[src/rtl/fetch_unit.sv]
// Instruction-fetch stage: owns the PC, fetches one word per req/ack handshake
// and holds it for decode until the core retires it.
module fetch_unit #(
  parameter logic [31:0] RESET_PC  = 32'h0000_0000,
  parameter logic [31:0] NOP_INSTR = 32'h0000_0013
) (
  input  logic        clk,
  input  logic        rstN,
  output logic        imemReq,
  output logic [31:0] imemAddr,
  input  logic        imemAck,
  input  logic [31:0] imemRdata,
  output logic [31:0] instr,
  output logic [31:0] instrPC,
  output logic        instrValid,
  input  logic        instrReady,
  input  logic        PCSrc,
  input  logic [31:0] immExt,
  output logic        misaligned
);

  typedef enum logic [1:0] {
    IDLE,
    REQ,
    HOLD,
    FAULT
  } state_e;

  state_e      state_q, state_d;
  logic [31:0] pc_q, pc_d;
  logic [31:0] instr_q, instr_d;
  logic [31:0] instr_pc_q, instr_pc_d;
  logic        instr_valid_q, instr_valid_d;
  logic        misaligned_q, misaligned_d;
  logic [31:0] next_pc;
  logic        retire;

  // NOTE: every always_comb output gets a default first so no path leaves it unassigned (no latch).
  always_comb begin
    state_d       = state_q;
    pc_d          = pc_q;
    instr_d       = instr_q;
    instr_pc_d    = instr_pc_q;
    instr_valid_d = instr_valid_q;
    misaligned_d  = misaligned_q;
    retire        = instr_valid_q & instrReady;
    next_pc       = PCSrc ? (instr_pc_q + immExt) : (instr_pc_q + 32'd4);

    unique case (state_q)
      IDLE: state_d = REQ;
      REQ: begin
        if (imemAck) begin
          instr_d       = imemRdata;
          instr_pc_d    = pc_q;
          instr_valid_d = 1'b1;
          state_d       = HOLD;
        end
      end
      HOLD: begin
        if (retire) begin
          instr_valid_d = 1'b0;
          instr_d       = NOP_INSTR;
          if (next_pc[1:0] == 2'b00) begin
            pc_d    = next_pc;
            state_d = REQ;
          end else begin
            // A misaligned target is fatal: pc keeps the faulting instruction's fetch address.
            misaligned_d = 1'b1;
            state_d      = FAULT;
          end
        end
      end
      FAULT: state_d = FAULT;
      default: state_d = IDLE;
    endcase
  end

  // NOTE: sequential state uses non-blocking assignments so all flops update together on the edge.
  always_ff @(posedge clk or negedge rstN) begin
    if (!rstN) begin
      state_q       <= IDLE;
      pc_q          <= RESET_PC;
      instr_q       <= NOP_INSTR;
      instr_pc_q    <= 32'h0000_0000;
      instr_valid_q <= 1'b0;
      misaligned_q  <= 1'b0;
    end else begin
      state_q       <= state_d;
      pc_q          <= pc_d;
      instr_q       <= instr_d;
      instr_pc_q    <= instr_pc_d;
      instr_valid_q <= instr_valid_d;
      misaligned_q  <= misaligned_d;
    end
  end

  // All outputs come straight from flops; none depends combinationally on an input.
  assign imemReq    = (state_q == REQ);
  assign imemAddr   = pc_q;
  assign instr      = instr_q;
  assign instrPC    = instr_pc_q;
  assign instrValid = instr_valid_q;
  assign misaligned = misaligned_q;

endmodule

[config.mk]
export PLATFORM = ihp-sg13g2
export DESIGN_NAME = fetch_unit
export DESIGN_NICKNAME = d
export VERILOG_FILES = /design/src/rtl/fetch_unit.sv
export SDC_FILE = /design/constraint.sdc
export NUM_CORES = 1
export LEC_CHECK = 0
export BUFFER_PORTS_ARGS = -buffer_cell sg13g2_buf_2
export CORE_ASPECT_RATIO = 0.6
export CORE_MARGIN = 20
export CORE_UTILIZATION = 50
export CTS_CLUSTER_DIAMETER = 100
export DETAILED_ROUTE_END_ITERATION = 16
export PLACE_DENSITY = 0.79
export SYNTH_ARGS = -nofsm -noshare
export SYNTH_HDL_FRONTEND = slang
export SYNTH_SLANG_ARGS = --single-unit
export TNS_END_PERCENT = 20
[constraint.sdc]
create_clock -name clk -period 3.85 [get_ports clk]
set_input_delay 0 -clock clk [delete_from_list [all_inputs] [get_ports clk]]
set_output_delay 0 -clock clk [all_outputs]
set_load 0.02 [all_outputs]
==> results of run 1 <==
==> synth_stat cells <==
cell type and count:
a22oi_1 37, and4_1 1, nor3_2 1, nor4_2 2
o21ai_1 74, and4_2 2, and2_1 25, nand4_1 19
nand2b_1 5, nand3b_1 1, or4_1 2, and3_1 5
a21o_1 5, buf_4 13, a221oi_1 10, or3_1 3
inv_1 56, buf_8 7, nor3_1 11, mux2_2 2
mux2_1 26, buf_1 28, xor2_1 18, or2_1 11
nor4_1 5, nand2_1 86, nor2_1 36, nor2b_1 8
buf_2 6, a21oi_1 43, dfrbpq_1 100, nand3_1 10
xnor2_1 46, or2_2 1
==> area by class of cell <==
class | instances | area (sq um)
Clock buffer | 17 | 749
Clock inverter | 12 | 65.3
Fill cell | 1036 | 7250
Inverter | 56 | 305
Multi-Input combinational cell | 495 | 5160
Sequential cell | 100 | 4900
Timing Repair Buffer | 258 | 2520
==> sequential cells by signal (all words and copies together) (netlist names) <==
register / count
misaligned: 1
state_q: 2
instrPC: 32
instrValid: 1
imemAddr: 32
instr: 32
==> report_power, final <==
group,internal (W),switching (W)
Clock,0.000631,0.000321
Sequential,0.00139,0
Combinational,0.0000791,0.0000829
==> worst reg2reg max path, delay by kind of cell, from the launching register on <==
| kind | cells | stage delay [ns] |
|---|---|---|
| and+or+nand+nor | 2 | 0.35 |
| AOI/OAI and AO/OA | 7 | 1.37 |
| buffers and inverters | 1 | 0.15 |
| muxes | 1 | 0.20 |
| DFF | 1 | 0.20 |
| xor gates and xnor gates | 1 | 0.11 |
==> through the flow <==
stage                     setup WS [ns]  hold slack [ns]  utilization  power [W]
after detailed placement           1.34            0.161        0.585    0.00153
after global placement             1.43            0.149        0.585    0.00153
final                              1.36           0.0836        0.654    0.00250
after global routing               1.15           0.0801        0.654    0.00256
after floorplan                    1.69           0.0813            -    0.00148
after CTS                          1.33           0.0624        0.654    0.00251
==> worst paths after layout <==
check / from / to / slack, ns / cells after the start
min in group asynchronous: rstN / imemAddr[27] / 0.31 / 2
max: instrPC[2] / imemAddr[31] / 1.36 / 12
max reg2reg: instrPC[2] / imemAddr[31] / 1.36 / 12
max in group asynchronous: rstN / instrPC[5] / 2.47 / 6
min: immExt[22] / imemAddr[22] / 0.08 / 5
min reg2reg: imemAddr[0] / imemAddr[0] / 0.29 / 1
==> what timing repair did <==
action	CTS	global route
endpoints found under the hold margin	40	0
hold buffers	38	0
resized for setup	0	0
==> layout by cell type (no fill, tap or decap), drive strengths merged <==
cell type / n
buf: 237
dfrbpq: 100
nand2: 86
o21ai: 74
inv: 68
xnor2: 46
a21oi: 43
dlygate4sd3: 38
a22oi: 37
nor2: 36
mux2: 28
and2: 25
nand4: 19
xor2: 18
nor3: 12
or2: 12
a221oi: 10
nand3: 10
nor2b: 8
nor4: 7
a21o: 5
and3: 5
nand2b: 5
or3: 3
and4: 3
or4: 2
nand3b: 1
==> kinds of logic after synthesis <==
logic type	after synthesis
buffers and inverters	110
AO/OA/AOI/OAI	169
AND/OR/NAND/NOR	234
multiplexers	28
XOR/XNOR	64
flip-flops	100
==> routing by layer <==
metal   track usage  part of all wire
Metal2        0.210              0.46
Metal3        0.178              0.51
Metal4     0.000623             0.024
Metal5            0                 0
==> results.ini, run 1 <==
[synthesis]
netlist.area_leader.share=0.447
synthMuxAreaShare=0.0466
yosysUniqueCellTypes=34
seq_area_frac_synth=0.447
yosys.area.top_type=dfrbpq_1
synth_area_per_cell_sq_um=15.6
synthTopCellsByArea=dfrbpq_1, o21ai_1, xnor2_1
syn-cell-area_sq_mm=0.0110
synth-xor-area-share=0.0847
synthesis.nets=774
synth_comb_area_leader=simple AND/OR/NAND/NOR gates
synth-compound-area-share=0.152
yosysWarnings=1
ys_seq_elements=100
synthCells=705
yosys.area_share.simple=0.186

[sta]
fin_skew_ns=0.00753
hold_violations=0
layout_min_cycle_time_ns=2.49
tns_ns=0
worst_pin_slew_ns=0.425
fmax_ghz=0.401
slew_violations=0
period_share=0.647
setup_viol=0
rsz0062_at_grt=no
drv_fanout=1
slew-limit-headroom=0.831

[routing]
route.metal4.wl_um=626
post-route-drc-count=0
wl_um=26300
initialDrtViolationCount=307
via_per_inst=6.01
vias=5642
routed-wl-metal3_um=13500
wl_metal2_um=12200
routedWlPerCell_um=28.0
final_antenna_net_count=0
first_pass_iters=4

[clock_network]
insertion_delay_ns=0.29
cts-root-buf=buf_8
clock_sinks=100
cts_setup_buffers=0
clk_path_buf_depth=2
htreeDepth=4
cts_tree=built
clkSlewWorstSetupHoldPaths_ns=0.03
cts_made_buffers=17

[setup_path]
path_class=reg -> reg
crit_buf_inv=1
cp.arrival_ns=2.66
cp_slowest_cell=a221oi_1
cp_common_cell=a221oi_1
critPathCaptureType=flip-flop
crit_chain=buf_1, a22oi_1, nand4_1, a221oi_1, a221oi_1, a21oi_1, a221oi_1, nor3_1, mux2_2, o21ai_1, xnor2_1, o21ai_1
worstPathRequired_ns=4.02
crit_path_max_fanout=8
crit_path_max_incr_delay_ns=0.38
crit_family=compound AO/OA/AOI/OAI gates
cp-start-kind=flip-flop

[run_status]
violations=max-fanout violations
status=finished, violations left

[floorplan]
rows=29
tapCellCount=0
io_pins=168
core_area_sq_mm=0.0209
start_util=0.524
die_x_um=231
die_y_um=155
die_area_sq_mm=0.0358

[global_route]
grt_start_max_net_pins=17
grt_use_total=0.0963
antenna_found_initial=0
grt_first_pass_wirelength_um=40300
overflow=0
grt_pass1_vias=5974

[finish]
fin_nets=997
fin_cells=938
finalInstanceArea_sq_mm=0.0137
area_growth_pct=24.8
antenna_cells=0
drive_gt1_frac=0.205

[placed_design]
place_inst=871
dpl_cell_area_sq_mm=0.0123
finalWeightedCongestion=0.608
dpl.hpwl_um=20200
port_buffers=167

[pwr]
ir_drop_mv=3.32
powerDensity_mw_per_mm2=183
p_leak_nw=550

[worst_hold_path]
hp-class=in -> reg

[flow_run]
cap_violations=0

No activity file was read; power rests on OpenSTA's default activity.
==> run 2, diff against run 1 <==
==> constraint.sdc (replaced) <==
create_clock -name clk -period 2.34 [get_ports clk]
set_input_delay 0 -clock clk [delete_from_list [all_inputs] [get_ports clk]]
set_output_delay 0 -clock clk [all_outputs]
set_load 0.02 [all_outputs]
==> run 2 against run 1 <==
Compared with the run above: the flow still finishes with violations (max-fanout violations); combinational power is 70% higher; clock skew is 0.0025 ns lower; count of clock-buffer cells in the layout stayed put; core utilization is 1.1 points higher; flip-flop and latch count stayed put; fmax is 9.3% higher; critical path type unchanged; global-route usage hardly changed; largest cell class unchanged; sequential power is 64% higher.
==> results.ini, run 2 (synthesized netlist as in run 1, its figures left out) <==
[finish]
area_growth_pct=26.9
seq_area_sq_mm=0.00490  ; about the same
layout_common_cells=buf_2, dfrbpq_1, nand2_1, buf_1, o21ai_1
drive_gt1_frac=0.206  ; +0.00131
multi_input_area_sq_mm=0.00517  ; +0.28%
antenna_cells=0  ; unchanged
final_common_cell=buf_2
fin_nets=1025  ; +2.8%
fin_cells=966  ; +3.0%
nFillCells=1017  ; -1.8%

[clock_network]
clk_path_buf_depth=2  ; unchanged
clock_sinks=100  ; unchanged
clkSlewWorstSetupHoldPaths_ns=0.03  ; about the same
insertion_delay_ns=0.30  ; about the same
cts-root-buf=buf_8
htreeDepth=4  ; unchanged
cts_tree=built
cts_made_buffers=17  ; unchanged

[global_route]
grt_use_total=0.0968  ; +0.000459
grt_pass1_vias=5938  ; -0.60%
overflow=0  ; unchanged
grt_first_pass_wirelength_um=40000  ; -0.82%
antenna_found_initial=0  ; unchanged
grt_start_max_net_pins=17  ; unchanged

[routing]
route.metal4.wl_um=978  ; +56%
initialDrtViolationCount=369  ; +20%
wl_metal2_um=12400  ; +1.8%
final_antenna_net_count=0  ; unchanged
post-route-drc-count=0  ; unchanged
routed-wl-metal3_um=13300  ; -1.6%
first_pass_iters=5  ; +1
wl_um=26700  ; +1.4%
vias=5842  ; +3.5%
via_per_inst=6.05  ; +0.54%
routedWlPerCell_um=27.6  ; -1.6%

[setup_path]
path_class=reg -> reg
cp.arrival_ns=2.44  ; -0.22 ns
worstPathRequired_ns=2.50  ; -1.52 ns
crit_path_max_fanout=6  ; -2
cp-start-kind=flip-flop
critPathCaptureType=flip-flop

[pwr]
powerDensity_mw_per_mm2=296  ; +62%
ir_drop_mv=9.62  ; +190%
p_leak_nw=540  ; -1.8%
power.total_w=0.00412  ; +65%

[run_status]
status=finished, violations left
violations=max-fanout violations

[sta]
setup_ws_ns=0.0591  ; -1.30 ns
setup_viol=0  ; unchanged
hold_violations=0  ; unchanged
drv_fanout=1  ; unchanged
worst_pin_slew_ns=0.313  ; -0.112 ns
layout_min_cycle_time_ns=2.28  ; -0.211 ns
whs_ns=0.0744  ; -0.00917 ns
fin_skew_ns=0.00508  ; -0.00245 ns
rsz0062_at_grt=yes
slew-limit-headroom=0.875  ; +0.0445
fmax_ghz=0.438  ; +9.3%
slew_violations=0  ; unchanged
period_share=0.975  ; +0.327

[floorplan]
rows=29  ; unchanged
core_area_sq_mm=0.0209  ; unchanged
start_util=0.524  ; unchanged
die_x_um=231  ; unchanged
die_area_sq_mm=0.0358  ; unchanged
tapCellCount=0  ; unchanged
io_pins=168  ; unchanged
die_y_um=155  ; unchanged

[worst_hold_path]
hp-class=in -> reg

[placed_design]
finalWeightedCongestion=0.609  ; +0.12%
place_worst_setup_slack_ns=0.0841  ; -1.26 ns
dpl.hpwl_um=20300  ; +0.30%
port_buffers=167  ; unchanged
place_inst=886  ; +1.7%

[flow_run]
cap_violations=0  ; unchanged

## run 2: cell count changes in the layout (fill, tap and decap cells not counted), sizes merged
| cell | delta |
|---|---|
| buf | +28 |
## run 2: routing by layer
metal   part of all wire  global-route usage  vias up
Metal5           0.00019                   0        -
Metal4             0.037             0.00486        4
Metal3              0.50               0.171      158
Metal2              0.46               0.216     2703
Metal1                 -                   -     2977
## run 2: final cells by class
type                       instances  share of cell area
inverter                          56              0.0219
timing repair buffer             286               0.196
sequential                       100               0.352
multi-input combinational        495               0.371
clock inverter                    12             0.00469
clock buffer                      17              0.0538
## run 2: metrics by stage
| stage | area [sq um] | utilization | setup TNS, ns |
|---|---|---|---|
| CTS | 13800 | 0.659 | 0 |
| floorplan | 11000 | - | 0 |
| global placement | 12400 | 0.591 | 0 |
| finish | 13900 | 0.665 | 0 |
| global route | 13900 | 0.665 | -0.0253 |
| detailed placement | 12400 | 0.591 | 0 |
## run 2: repair_timing
item	4_1_cts	5_1_grt
setup buffers	0	13
resized for setup	0	6
hold buffers	38	0
endpoints found under the hold margin	39	0
setup endpoints to repair	0	6
## run 2: power breakdown
part	switching (W)	internal [W]	total (W)
Clock	0.000525	0.00104	0.00156
Combinational	0.000141	0.000135	0.000276
Sequential	0	0.00228	0.00228
## run 2: path summary, 6_finish.rpt
| kind | from | end | slack [ns] | cells past startpoint |
|---|---|---|---|---|
| worst max-delay path | instrPC[1] | imemAddr[31] | 0.06 | 14 |
| worst min-delay path | immExt[22] | imemAddr[22] | 0.07 | 5 |
| worst max register to register | instrPC[1] | imemAddr[31] | 0.06 | 14 |
| worst min register to register | imemAddr[0] | imemAddr[0] | 0.29 | 1 |
| max in group asynchronous | rstN | instrPC[9] | 1.32 | 5 |
| min in group asynchronous | rstN | imemAddr[27] | 0.29 | 2 |
## run 2: critical path: stages (launching register included)
cell	delay (ns)
dfrbpq_2	0.21
or2_1	0.14
nand4_1	0.06
nand4_1	0.19
a221oi_1	0.29
buf_1	0.13
a221oi_1	0.10
buf_1	0.12
a21oi_2	0.11
a221oi_1	0.10
nor3_1	0.18
mux2_2	0.22
o21ai_1	0.10
xnor2_1	0.08
o21ai_1	0.10
==> run 3, diff against run 2 <==
--- a/config.mk
+++ b/config.mk
@@ -8,10 +8,10 @@
 export BUFFER_PORTS_ARGS = -buffer_cell sg13g2_buf_2
 export CORE_ASPECT_RATIO = 0.6
 export CORE_MARGIN = 20
-export CORE_UTILIZATION = 50
+export CORE_UTILIZATION = 40
 export CTS_CLUSTER_DIAMETER = 100
 export DETAILED_ROUTE_END_ITERATION = 16
-export PLACE_DENSITY = 0.79
+export PLACE_DENSITY = 0.66
 export SYNTH_ARGS = -nofsm -noshare
 export SYNTH_HDL_FRONTEND = slang
 export SYNTH_SLANG_ARGS = --single-unit
==> run 3 against run 2 <==
Compared with the run above: the flow still finishes with violations (max-fanout violations); die area rose by 19%; worst hold slack worse by 0.0042 ns; count of clock-buffer cells in the layout unchanged; via count grew 0.21%; critical path depth up 4; global-route usage is 1.2 points lower; register-to-register slack improved by 0.05 ns; first-iteration DRC count is 39% lower; power is 0.52% higher; critical path type unchanged.
==> results.ini, run 3 (synthesized netlist as in run 1, its figures left out) <==
[placed_design]
place_inst=888  ; +0.23%
dpl_cell_area_sq_mm=0.0124  ; +0.13%
port_buffers=167  ; unchanged
dpl.hpwl_um=21600  ; +6.3%
place_worst_setup_slack_ns=0.0634  ; -0.0207 ns
finalWeightedCongestion=0.558  ; -8.4%

[sta]
worst_pin_slew_ns=0.304  ; -0.00891 ns
fin_skew_ns=0.00679  ; +0.00172 ns
slew_violations=0  ; unchanged
layout_min_cycle_time_ns=2.23  ; -0.0488 ns
rsz0062_at_grt=yes
tns_ns=0  ; unchanged
slew-limit-headroom=0.879  ; +0.00356
period_share=0.954  ; -0.0209
hold_violations=0  ; unchanged
setup_ws_ns=0.108  ; +0.0488 ns
whs_ns=0.0702  ; -0.00421 ns
drv_fanout=1  ; unchanged
setup_viol=0  ; unchanged
fmax_ghz=0.448  ; +2.2%

[pwr]
p_leak_nw=873  ; +62%
ir_drop_mv=6.57  ; -32%
powerDensity_mw_per_mm2=296  ; about the same

[finish]
fin_nets=1033  ; +0.78%
fin_cells=974  ; +0.83%
final_common_cell=buf_2
drive_gt1_frac=0.208  ; +0.00241
nFillCells=1554  ; +53%
antenna_cells=0  ; unchanged
finalInstanceArea_sq_mm=0.0140  ; +0.46%
layout_common_cells=buf_2, dfrbpq_1, nand2_1, buf_1, o21ai_1
area_growth_pct=27.5

[clock_network]
clk_path_buf_depth=2  ; unchanged
htreeDepth=4  ; unchanged
cts_made_buffers=17  ; unchanged
insertion_delay_ns=0.30  ; about the same
clock_sinks=100  ; unchanged
cts_tree=built
clkSlewWorstSetupHoldPaths_ns=0.03  ; about the same
cts-root-buf=buf_8

[routing]
initialDrtViolationCount=225  ; -39%
final_antenna_net_count=0  ; unchanged
post-route-drc-count=0  ; unchanged
routedWlPerCell_um=28.7  ; +3.9%
via_per_inst=6.01  ; -0.62%
vias=5854  ; +0.21%
wl_um=27900  ; +4.7%
first_pass_iters=4  ; -1

[setup_path]
cp.arrival_ns=2.41  ; -0.03 ns
critPathCaptureType=flip-flop
crit_buf_inv=9  ; +7
cp.depth=18  ; +4
worstPathRequired_ns=2.52  ; +0.02 ns
crit_chain=and4_2, and4_2, nand4_1, nor4_2, buf_1, buf_1, buf_1, buf_1, buf_1, buf_1, buf_1, buf_1, buf_1, nand2_1, nor3_1, a21oi_1, xor2_1, o21ai_1
cp_common_cell=buf_1
cp_slowest_cell=dfrbpq_2
r2r_cells=18  ; +4
r2r-end=imemAddr[19]
crit_family=simple AND/OR/NAND/NOR gates
crit-reg2reg-launch=instrPC[5]
reg2reg_slack_ns=0.11  ; +0.05 ns
crit_path_max_incr_delay_ns=0.22  ; -0.07 ns
crit_path_max_fanout=8  ; +2
cp-start-kind=flip-flop
path_class=reg -> reg

[floorplan]
core_area_sq_mm=0.0266  ; +27%
tapCellCount=0  ; unchanged
rows=33  ; +14%
die_area_sq_mm=0.0427  ; +19%
die_x_um=254  ; +9.8%
die_y_um=168  ; +8.7%
start_util=0.412  ; -0.112
io_pins=168  ; unchanged

[worst_hold_path]
hold_path_depth=4  ; -1
holdPathEnd=imemAddr[27]
hp-start=PCSrc
hp-class=in -> reg

[run_status]
violations=max-fanout violations
status=finished, violations left

[global_route]
grt_start_max_net_pins=17  ; unchanged
grt_first_pass_wirelength_um=41700  ; +4.2%
grt_use_total=0.0852  ; -0.0116
overflow=0  ; unchanged
grt_pass1_vias=5959  ; +0.35%
antenna_found_initial=0  ; unchanged

[flow_run]
cap_violations=0  ; unchanged

## run 3: worst min-delay path, delay by kind of cell
kind / cells / cell delay, ns
AOI/OAI and AO/OA: 2 / 0.15
buffers and inverters: 1 / 0.12
xor gates and xnor gates: 1 / 0.07
## run 3: cell type report
type                       count  area, sq um  share of cell area
clock inverter                12         65.3             0.00467
sequential                   100         4910               0.351
inverter                      56          305              0.0218
timing repair buffer         294         2790               0.200
multi-input combinational    495         5170               0.370
clock buffer                  17          749              0.0536
## run 3: how the worst max path moves through the flow
stage	from	endpoint	slack [ns]
after floorplan	instrPC[5]	imemAddr[31]	0.18
after global placement	instrPC[5]	imemAddr[28]	0.12
after detailed placement	instrPC[3]	imemAddr[31]	0.06
after CTS	instrPC[5]	imemAddr[31]	0.02
after global routing	instrPC[5]	imemAddr[19]	-0.04
final	instrPC[5]	imemAddr[19]	0.11
## run 3: metrics by stage
| step | power (W) | util |
|---|---|---|
| finish | 0.00414 | 0.525 |
| global route | 0.00424 | 0.525 |
| CTS | 0.00416 | 0.519 |
| detailed placement | 0.00253 | 0.465 |
| global placement | 0.00253 | 0.465 |
| floorplan | 0.00243 | - |
## run 3: layer usage
metal	up-vias	global-route usage	wire (um)
Metal1	2994	-	-
Metal2	2755	0.197	13900
Metal3	105	0.149	13500
Metal4	0	0	493
Metal5	-	0	0
## run 3: power breakdown
part	total [W]	switching, W	internal (W)
Clock	0.00159	0.000549	0.00104
Combinational	0.000273	0.000140	0.000133
Sequential	0.00228	0	0.00228
Total	0.00414	0.000689	0.00345
## run 3: repair_timing
action,in CTS,in global routing
hold buffers,38,0
hold endpoints to repair,37,0
setup endpoints to repair,0,9
setup buffers,0,19
gates resized for setup,0,7
